[config.mk]
export PLATFORM = ihp-sg13g2
export DESIGN_NAME = gate_generator
export DESIGN_NICKNAME = d
export VERILOG_FILES = /design/src/rtl/gate_gen_pkg.sv /design/src/rtl/cycle_down_counter.sv /design/src/rtl/gate_generator.sv
export SDC_FILE = /design/constraint.sdc
export NUM_CORES = 1
export LEC_CHECK = 0
export BUFFER_PORTS_ARGS = -buffer_cell sg13g2_buf_2
export CAP_MARGIN = 20
export CORE_UTILIZATION = 40
export DETAILED_ROUTE_END_ITERATION = 6
export SYNTH_ARGS = -nofsm -noshare
export SYNTH_HDL_FRONTEND = slang
export SYNTH_SLANG_ARGS = --single-unit
[constraint.sdc]
create_clock -name mclk -period 1.4 [get_ports mclk]
set_input_delay 0.14 -clock mclk [delete_from_list [all_inputs] [get_ports mclk]]
set_output_delay 0.14 -clock mclk [all_outputs]
set_load 0.02 [all_outputs]
[src/rtl/gate_gen_pkg.sv]
// Shared types and default constants for the gate generator.
package gate_gen_pkg;

  typedef enum logic [1:0] {
    IDLE    = 2'd0,
    GAP     = 2'd1,
    ON_MIN  = 2'd2,
    ON_HOLD = 2'd3
  } gate_state_t;

  localparam int DEF_MIN_CYCLES = 4;
  localparam int DEF_GAP_CYCLES = 2;
  localparam int DEF_MAX_CYCLES = 16;
  localparam int DEF_CNT_W      = 16;

endpackage

[src/rtl/cycle_down_counter.sv]
// Loadable down-counter that saturates at zero and flags when it reads zero.
module cycle_down_counter #(
  parameter int CNT_W = 16
) (
  input  logic             clk,
  input  logic             rst,
  input  logic             load,
  input  logic [CNT_W-1:0] load_val,
  input  logic             en,
  output logic             zero
);

  logic [CNT_W-1:0] count;

  // Load has priority over counting; the count parks at zero.
  always_ff @(posedge clk) begin
    if (rst) begin
      count <= '0;
    end else if (load) begin
      count <= load_val;
    end else if (en && (count != '0)) begin
      count <= count - 1'b1;
    end
  end

  assign zero = (count == '0);

endmodule

[src/rtl/gate_generator.sv]
// Rebuilds a gate level from note-on/note-off pulses with a guaranteed minimum
// high time, a forced low gap on retrigger, and one-cycle trig/rel edge markers.
// Optional macro GATE_GEN_MAX_LEN_EN adds an auto-release after MAX_CYCLES high.
// Handshake: none; on_pulse/off_pulse are single-cycle strobes sampled every
// posedge, and all outputs are registered with one cycle of latency.
module gate_generator
  import gate_gen_pkg::*;
#(
  parameter int MIN_CYCLES = DEF_MIN_CYCLES,
  parameter int GAP_CYCLES = DEF_GAP_CYCLES,
  parameter int MAX_CYCLES = DEF_MAX_CYCLES,
  parameter int CNT_W      = DEF_CNT_W
) (
  input  logic       mclk,
  input  logic       rst,
  input  logic       on_pulse,
  input  logic       off_pulse,
  output logic       gate,
  output logic       trig,
  output logic       rel,
  output logic [1:0] state_dbg
);

  localparam logic [CNT_W-1:0] MIN_LOAD = CNT_W'(MIN_CYCLES - 1);
  localparam logic [CNT_W-1:0] GAP_LOAD = CNT_W'(GAP_CYCLES - 1);

  // Reject parameter sets that would break the minimum-width guarantees.
  if (MIN_CYCLES < 1 || GAP_CYCLES < 1 || MAX_CYCLES <= MIN_CYCLES) begin : g_param_chk
    $error("gate_generator: illegal cycle parameters");
  end

  gate_state_t      state, state_next;
  logic             pend_off, pend_next;
  logic             gate_next, trig_next, rel_next;
  logic             cnt_load, cnt_zero;
  logic [CNT_W-1:0] cnt_val;
  logic             max_expire;

  // Single counter shared by the GAP and ON_MIN phases.
  cycle_down_counter #(.CNT_W(CNT_W)) u_phase_cnt (
    .clk      (mclk),
    .rst      (rst),
    .load     (cnt_load),
    .load_val (cnt_val),
    .en       (!cnt_load),
    .zero     (cnt_zero)
  );

`ifdef GATE_GEN_MAX_LEN_EN
  localparam logic [CNT_W-1:0] MAX_LOAD = CNT_W'(MAX_CYCLES - 1);
  logic max_zero;

  // High-time counter restarts on every rising gate edge, so a retrigger clears it.
  cycle_down_counter #(.CNT_W(CNT_W)) u_max_cnt (
    .clk      (mclk),
    .rst      (rst),
    .load     (trig_next),
    .load_val (MAX_LOAD),
    .en       (gate),
    .zero     (max_zero)
  );

  assign max_expire = gate && max_zero;
`else
  assign max_expire = 1'b0;
`endif

  // Next-state logic; on_pulse always beats off_pulse.
  always_comb begin
    state_next = state;
    pend_next  = pend_off;
    cnt_load   = 1'b0;
    cnt_val    = MIN_LOAD;
    case (state)
      IDLE: begin
        if (on_pulse) begin
          state_next = ON_MIN;
          cnt_load   = 1'b1;
          cnt_val    = MIN_LOAD;
        end
      end
      GAP: begin
        // A repeated on_pulse is absorbed and does not restart the gap.
        if (off_pulse && !on_pulse) begin
          state_next = IDLE;
        end else if (cnt_zero) begin
          state_next = ON_MIN;
          cnt_load   = 1'b1;
          cnt_val    = MIN_LOAD;
        end
      end
      ON_MIN: begin
        if (on_pulse) begin
          state_next = GAP;
          cnt_load   = 1'b1;
          cnt_val    = GAP_LOAD;
          pend_next  = 1'b0;
        end else if (max_expire) begin
          state_next = IDLE;
          pend_next  = 1'b0;
        end else if (cnt_zero) begin
          state_next = (pend_off || off_pulse) ? IDLE : ON_HOLD;
          pend_next  = 1'b0;
        end else if (off_pulse) begin
          pend_next  = 1'b1;
        end
      end
      ON_HOLD: begin
        if (on_pulse) begin
          state_next = GAP;
          cnt_load   = 1'b1;
          cnt_val    = GAP_LOAD;
        end else if (off_pulse || max_expire) begin
          state_next = IDLE;
        end
      end
      default: state_next = IDLE;
    endcase
    gate_next = (state_next == ON_MIN) || (state_next == ON_HOLD);
    trig_next = gate_next && !gate;
    rel_next  = !gate_next && gate;
  end

  // State and registered outputs; reset drops gate without a rel marker.
  always_ff @(posedge mclk) begin
    if (rst) begin
      state    <= IDLE;
      pend_off <= 1'b0;
      gate     <= 1'b0;
      trig     <= 1'b0;
      rel      <= 1'b0;
    end else begin
      state    <= state_next;
      pend_off <= pend_next;
      gate     <= gate_next;
      trig     <= trig_next;
      rel      <= rel_next;
    end
  end

  assign state_dbg = state;

endmodule

==> impl_metrics.ini, run 1 <==
[status]
status = finished clean

[floorplanning]
tap_cells = 0
die_w_um = 105.7
fp-row-count = 18
coreArea_um2 = 4768
initial_core_util = 0.4189
dieArea_um2 = 11170
ios = 9
die_y_um = 105.7

[run]
maxCapViolations = 0

[critical_path]
cp_max_fo = 5
critPathCaptureType = flop
critPathKind = flop to flop
worst_setup_path_start_kind = flop
critPathRequiredTime_ps = 1460
cp_data_arrival_time_ps = 1360

[synthesis]
syn_inst = 120
synth_seq_cells = 21
synth.distinct_cells = 27
syn_area_per_cell_um2 = 16.65
synth_top_cell_area_share = 0.5150
post-synth-top-area-cell = dfrbpq_1
synthTopCellsByArea = dfrbpq_1 (51%), nor2_1 (6.2%), a21oi_1 (5.0%), nor3_1 (4.1%), o21ai_1 (4.1%)
yosys_warnings = 1
ys.flop_type = dfrbpq_1
syn_area_um2 = 1998
yosysSeqAreaShare = 0.5150

[place]
numPortBuffers = 8
dp_hpwl_mm = 2.143
place_area_um2 = 2186
gp_congestion = 0.4355

[detailed_routing]
post_drt_wl_per_cell_um = 17.96
ant_nets = 0
firstDrtPassIters = 4
drtIter0Drc = 88
route.detailed.drc = 0
via_per_inst = 5.706
routed_wl_mm = 2.873
vias = 913

[clock_tree]
clk_pin_slew_ps = 40
cts.sinks = 21
clock_path_buffers = 2
numCtsBuffers = 5
clock_latency_ps = 190
tritoncts = done
ctsHtreeMaxLevel = 2
root_buffer = buf_4

[grt]
grt_max_degree = 9
grt_first_pass_wirelength_mm = 4.665
grt-ovfl-total = 0
grt_pass1_vias = 877
grt.total_usage = 0.03997
antenna_found_initial = 0

[finish]
multi_input_comb_area_um2 = 885.4
drive_gt1_frac = 0.1438
fillers = 301
syn2layout_area_growth_pct = 16.44
final_nets = 163
antenna_cells = 0
seqCellArea_um2 = 1029
design_area_um2 = 2326

[sta]
fin_crit_sh = 0.9310
fmax_ghz = 0.7672
tns_ps = 0
whs_ps = 82.44
worst_pin_slew_ps = 244.2
maxSlewHeadroom = 0.9026
finalHoldViolations = 0
setup_viol = 0
finalClockSkew_ps = 2.858
rsz0062_at_grt = false
finalMaxSlewViolations = 0
drv_fanout = 0
min_period_ps = 1303

[power_and_ir_drop]
p_per_area_nw_per_um2 = 594.3
p_leak_nw = 158.0
peakVddDrop_mv = 5.790

[worst_hold_path]
hold_path.class = input pin to flop
-- Yosys cell counts (all sizes together), types with 3 or more instances --
master / count
or4: 5
nand2: 6
o21ai: 9
nor2: 17
or3: 3
xnor2: 4
or2: 5
nor4: 5
a21oi: 11
nor3: 9
buf: 5
inv: 5
nand2b: 5
dfrbpq: 21
-- registers in the layout (all words and copies together), names as in the netlist --
| register | count |
|---|---|
| gate | 1 |
| rel | 1 |
| u_phase_cnt.count | 16 |
| pend_off | 1 |
| state_dbg | 1 |
| trig | 1 |
-- final cells by class --
class,instances,area share
flip-flops and latches,21,0.4423
multi-input cells,88,0.3807
tie cells,21,0.06552
repair buffers,17,0.06162
clock buffers,5,0.03120
inverters,5,0.01170
clock inverters,3,0.007020
-- final timing paths --
kind	from	end	slack [ps]	depth (start not counted)
setup / recovery	u_phase_cnt.count[9]$_SDFFE_PP0P_	state_dbg[0]$_SDFF_PP0_	100	5
hold / removal	rst	u_phase_cnt.count[0]$_SDFFE_PP0P_	80	2
hold reg to reg	u_phase_cnt.count[15]$_SDFFE_PP0P_	u_phase_cnt.count[15]$_SDFFE_PP0P_	290	2
setup reg to reg	u_phase_cnt.count[9]$_SDFFE_PP0P_	state_dbg[0]$_SDFF_PP0_	100	5
-- layout by cell type, fill, tap and decap left out --
cell type  synthesis  routed
dfrbpq_1          21      21
tiehi              1      21
nor2_1            17      17
a21oi_1           11      11
buf_2              0      11
o21ai_1            9       9
nor3_1             9       9
inv_1              5       8
nand2_1            6       6
buf_1              3       6
nand2b_1           5       5
buf_4              1       5
or4_1              4       4
xnor2_1            4       4
or2_1              3       3
nor4_1             4       3
nor4_2             1       2
or3_2              2       2
or2_2              2       2
and2_1             2       2
a221oi_1           2       2
nor2b_1            2       2
or4_2              1       1
or3_1              1       1
mux2_1             1       1
nand3b_1           1       1
xor2_1             1       1
-- repair_timing --
item	in CTS	in global routing
hold endpoints to repair	0	0
resized for setup	0	2
setup endpoints to repair	0	12
setup buffers	0	5
hold buffers	0	0
-- routing by layer --
layer / up-vias / track usage / wire length (um) / part of all wire
Metal1: 489 / - / - / -
Metal2: 407 / 0.1027 / 1617 / 0.56
Metal3: 17 / 0.06225 / 1204 / 0.42
Metal4: 0 / 0 / 52 / 0.018
Metal5: - / 0 / 0 / 0
-- critical path, stage by stage, from the launching register on --
cell      delay [ps]
dfrbpq_1         200
or4_2            280
or4_1            240
nor2_1           200
a21oi_1          130
o21ai_1          120
-- logic make-up after synthesis --
group / share of synthesized area
AO/OA/AOI/OAI: 0.1054
other: 0.003633
multiplexers: 0.009083
buffers and inverters: 0.04360
XOR/XNOR: 0.03633
AND/OR/NAND/NOR: 0.2870
flip-flops: 0.5150
-- power by group --
group          switching, mW  internal, mW
clock network          0.131         0.138
logic                  0.127         0.108
registers             0.0208         0.857
-- per-stage QoR --
step / total power [mW] / cells / worst slack (ps) / util
finish: 1.382 / 160 / 96.62 / 0.4878
global route: 1.454 / 160 / 5.478 / 0.4878
CTS: 1.375 / 155 / 14.60 / 0.4772
detailed placement: 1.103 / 147 / 65.63 / 0.4585
global placement: 1.104 / 147 / 77.79 / 0.4585
floorplan: 1.070 / 140 / 156.6 / -
Note: power is estimated with default switching activity, not from simulation.
==> run 2, diff against run 1 <==
ABC_CLOCK_PERIOD_IN_PS = 1400   (was default)
CELL_PAD_IN_SITES_DETAIL_PLACEMENT = 1   (was default)
CELL_PAD_IN_SITES_GLOBAL_PLACEMENT = 1   (was default)
PLACE_DENSITY_LB_ADDON = 0.1   (was default)
RECOVER_POWER = 50   (was default)
==> impl_metrics.ini, run 2 (same netlist as run 1, synthesis figures left out) <==
[sta]
drv_fanout = 0
fmax_ghz = 0.7812
fin_crit_sh = 0.9143
tns_ps = 0
setup_viol = 0
rsz0062_at_grt = false
finalClockSkew_ps = 2.205
min_period_ps = 1280
worst_pin_slew_ps = 237.8
finalMaxSlewViolations = 0
finalHoldViolations = 0
maxSlewHeadroom = 0.9052

[detailed_routing]
route.detailed.drc = 0
wl_metal4_um = 67
via_per_inst = 5.603
ant_nets = 0
post_drt_wl_per_cell_um = 20.49
drtIter0Drc = 45
firstDrtPassIters = 4
wl_metal2_mm = 1.836
vias = 874
wl_metal3_mm = 1.293
routed_wl_mm = 3.197

[finish]
final_cell_mix = dfrbpq_1 (21), tiehi (21), nor2_1 (17)
fillers = 338
largest_reg_flops = 16
final_nets = 159
seqCellArea_um2 = 1029
drive_gt1_frac = 0.1026
fin_util = 0.4802
syn2layout_area_growth_pct = 14.62
antenna_cells = 0
multi_input_comb_area_um2 = 874.5
max_flop_register = u_phase_cnt.count

[clock_tree]
tritoncts = done
clk_pin_slew_ps = 40
postCtsHoldBufs = 0
ctsHtreeMaxLevel = 2
root_buffer = buf_4
numCtsBuffers = 5
clock_latency_ps = 190
cts.sinks = 21
clock_path_buffers = 2

[critical_path]
critPathCaptureType = flop
critPathKind = flop to flop
worst_setup_path_start_kind = flop
cp_data_arrival_time_ps = 1350
critPathRequiredTime_ps = 1470
cp_max_fo = 5

[worst_hold_path]
hold_path.class = input pin to flop

[floorplanning]
dieArea_um2 = 11170
fp-row-count = 18
tap_cells = 0
coreArea_um2 = 4768
die_w_um = 105.7
ios = 9
die_y_um = 105.7
initial_core_util = 0.4189

[place]
gp_congestion = 0.4355
dp_hpwl_mm = 2.489
numPortBuffers = 8

[grt]
grt_first_pass_wirelength_mm = 5.378
grt_max_degree = 9
grt.total_usage = 0.04492
grt-ovfl-total = 0
grt_pass1_vias = 928
antenna_found_initial = 0

[power_and_ir_drop]
p_leak_nw = 148.0
peakVddDrop_mv = 2.814
p_per_area_nw_per_um2 = 600.8

[run]
maxCapViolations = 0

[status]
status = finished clean
[run 2: critical path, stage by stage, from the launching register on]
cell      delay, ps
dfrbpq_1        200
or4_2           280
or4_1           280
nand3b_1        200
xor2_1          140
nor2_1           60
[run 2: worst paths after layout]
path                                 startpoint                                  to  slack (ps)  cells after the start
min                                         rst   u_phase_cnt.count[0]$_SDFFE_PP0P_          90                      2
min reg2reg  u_phase_cnt.count[15]$_SDFFE_PP0P_  u_phase_cnt.count[15]$_SDFFE_PP0P_         300                      2
max           u_phase_cnt.count[7]$_SDFFE_PP0P_  u_phase_cnt.count[13]$_SDFFE_PP0P_         120                      5
max reg2reg   u_phase_cnt.count[7]$_SDFFE_PP0P_  u_phase_cnt.count[13]$_SDFFE_PP0P_         120                      5
[run 2: layout make-up]
type	count	share of cell area
Sequential cell	21	0.4493
Multi-Input combinational cell	88	0.3819
Tie cell	21	0.06656
Timing Repair Buffer	13	0.05151
Clock buffer	5	0.03170
Inverter	5	0.01189
Clock inverter	3	0.007132
[run 2: through the flow]
step | power, mW | std cells | hold slack, ps | cell area, um2 | setup slack [ps]
2_1_floorplan | 1.070 | 140 | 230.9 | 2143 | 156.6
3_3_place_gp | 1.111 | 147 | 278.7 | 2201 | 138.2
3_5_place_dp | 1.116 | 147 | 280.4 | 2201 | 106.5
4_1_cts | 1.391 | 155 | 81.92 | 2290 | 90.84
5_1_grt | 1.449 | 156 | 70.50 | 2290 | 6.361
6_report | 1.376 | 156 | 90.08 | 2290 | 120.0
[run 2: timing repair]
| item | in CTS | in global routing |
|---|---|---|
| setup buffers | 0 | 1 |
| resized for setup | 0 | 1 |
| setup endpoints to repair | 0 | 1 |
[run 2: metal layers]
layer   vias up  track usage  part of all wire
Metal1      484            -                 -
Metal5        -            0                 0
Metal3       13      0.06623              0.40
Metal2      377       0.1204              0.57
Metal4        0            0             0.021
[run 2: power by group]
group	switching (mW)	internal, mW	total (mW)
clock network	0.135	0.138	0.273
registers	0.0215	0.857	0.879
logic	0.125	0.0990	0.224
total	0.281	1.09	1.38
==> run 3, diff against run 2 <==
--- a/config.mk
+++ b/config.mk
@@ -11,5 +11,5 @@
 export CELL_PAD_IN_SITES_DETAIL_PLACEMENT = 1
 export CELL_PAD_IN_SITES_GLOBAL_PLACEMENT = 1
-export CORE_UTILIZATION = 40
+export CORE_UTILIZATION = 45
 export DETAILED_ROUTE_END_ITERATION = 6
 export PLACE_DENSITY_LB_ADDON = 0.1
==> constraint.sdc (replaced) <==
create_clock -name mclk -period 1.4 [get_ports mclk]
set_input_delay 0.14 -clock mclk [delete_from_list [all_inputs] [get_ports mclk]]
set_output_delay 0.14 -clock mclk [all_outputs]
set_load 0.05 [all_outputs]
==> impl_metrics.ini, run 3 (same netlist as run 1, synthesis figures left out) <==
[critical_path]
r2r-start = u_phase_cnt.count[7]$_SDFFE_PP0P_
crit_start = u_phase_cnt.count[7]$_SDFFE_PP0P_
slowest_delay_ps = 280
critPathBufInv = 0
crit_cells = 5
endpoint = state_dbg[0]$_SDFF_PP0_
crit_family = simple AND/OR/NAND/NOR gates
critPathKind = flop to flop
path_cells = or4_2 > or4_1 > nor2_1 > a21oi_1 > o21ai_1
rr_worst_depth = 5
r2r-end = state_dbg[0]$_SDFF_PP0_
cp_max_fo = 5
worst_setup_path_start_kind = flop
crit_path_top_delay_cell = or4_2
r2r_setup_slack_ps = 60
critPathRequiredTime_ps = 1470
cp_data_arrival_time_ps = 1410
critPathCaptureType = flop

[floorplanning]
die_w_um = 101.6
tap_cells = 0
initial_core_util = 0.4693
die_y_um = 101.6
dieArea_um2 = 10330
fp-row-count = 17
ios = 9
coreArea_um2 = 4257

[sta]
fmax_ghz = 0.7489
finalMaxSlewViolations = 0
min_period_ps = 1335
drv_fanout = 0
maxSlewHeadroom = 0.9011
fin_crit_sh = 0.9538
setup_viol = 0
worst_pin_slew_ps = 247.9
finalClockSkew_ps = 4.310
finalHoldViolations = 0
rsz0062_at_grt = true

[finish]
fin_util = 0.5337
antenna_cells = 0
final_cell_mix = dfrbpq_1 (21), tiehi (21), nor2_1 (17)
max_flop_register = u_phase_cnt.count
syn2layout_area_growth_pct = 13.71
drive_gt1_frac = 0.1069
fillers = 313
largest_reg_flops = 16
final_nets = 162

[detailed_routing]
drtIter0Drc = 68
post_drt_wl_per_cell_um = 20.01
ant_nets = 0
firstDrtPassIters = 4
routed_wl_mm = 3.182
via_per_inst = 5.635
route.detailed.drc = 0
wl_metal3_mm = 1.263
vias = 896
wl_metal4_um = 46
wl_metal2_mm = 1.869

[clock_tree]
ctsHtreeMaxLevel = 2
tritoncts = done
numCtsBuffers = 5
clock_path_buffers = 2
postCtsHoldBufs = 0
clk_pin_slew_ps = 70
clock_latency_ps = 200
root_buffer = buf_2
cts.sinks = 21

[power_and_ir_drop]
p_per_area_nw_per_um2 = 582.1
p_leak_nw = 113.9
total_power_mw = 1.322
peakVddDrop_mv = 4.167

[grt]
antenna_found_initial = 0
grt.total_usage = 0.04680
grt-ovfl-total = 0
grt_max_degree = 9
grt_pass1_vias = 889
grt_first_pass_wirelength_mm = 5.284

[run]
maxCapViolations = 0

[place]
numPortBuffers = 8
gp_congestion = 0.4466
dp_hpwl_mm = 2.538

[status]
status = finished clean

[worst_hold_path]
hold_path.class = input pin to flop
## run 3: worst min-delay path by stage
stage	to	cells after the start	slack (ps)	from
2_1_floorplan	u_phase_cnt.count[1]$_SDFFE_PP0P_	1	230	on_pulse
5_1_grt	u_phase_cnt.count[1]$_SDFFE_PP0P_	2	120	on_pulse
3_5_place_dp	u_phase_cnt.count[15]$_SDFFE_PP0P_	2	300	u_phase_cnt.count[15]$_SDFFE_PP0P_
3_3_place_gp	u_phase_cnt.count[15]$_SDFFE_PP0P_	2	290	u_phase_cnt.count[15]$_SDFFE_PP0P_
6_report	u_phase_cnt.count[1]$_SDFFE_PP0P_	2	140	on_pulse
4_1_cts	u_phase_cnt.count[1]$_SDFFE_PP0P_	2	130	on_pulse
## run 3: power by group
| part | internal [mW] | total [mW] | switching, mW |
|---|---|---|---|
| registers | 0.852 | 0.871 | 0.0192 |
| clock network | 0.0778 | 0.207 | 0.129 |
| logic | 0.0995 | 0.244 | 0.145 |
## run 3: repair_timing
item | CTS | global route
gates resized for setup | 0 | 3
endpoints found under the hold margin | 0 | 0
setup endpoints to repair | 0 | 8
setup buffers | 0 | 2
## run 3: metrics by stage
| stage | setup slack (ps) | hold slack, ps | TNS (ps) | area, um2 | cells |
|---|---|---|---|---|---|
| floorplan | 155.1 | 230.9 | 0 | 2143 | 140 |
| global placement | 119.3 | 294.0 | 0 | 2199 | 149 |
| detailed placement | 50.87 | 297.8 | 0 | 2199 | 149 |
| CTS | 25.63 | 132.1 | 0 | 2261 | 157 |
| global route | -5.958 | 118.1 | -5.958 | 2272 | 159 |
| finish | 64.71 | 143.3 | 0 | 2272 | 159 |
## run 3: layer usage
| layer | vias to the layer above | share of wire | GRT usage |
|---|---|---|---|
| Metal2 | 396 | 0.59 | 0.1348 |
| Metal4 | 2 | 0.014 | 0 |
| Metal3 | 12 | 0.40 | 0.06263 |
| Metal5 | - | 0.00063 | 0 |
| Metal1 | 486 | - | - |
## run 3: area by class of cell
type | instances | area, um2 | share of cell area
clock buffer | 5 | 45.36 | 0.01997
clock inverter | 3 | 16.33 | 0.007188
inverter | 5 | 27.22 | 0.01198
multi-input combinational | 88 | 874.5 | 0.3850
sequential | 21 | 1029 | 0.4529
tie | 21 | 152.4 | 0.06709
timing repair buffer | 16 | 127.0 | 0.05591
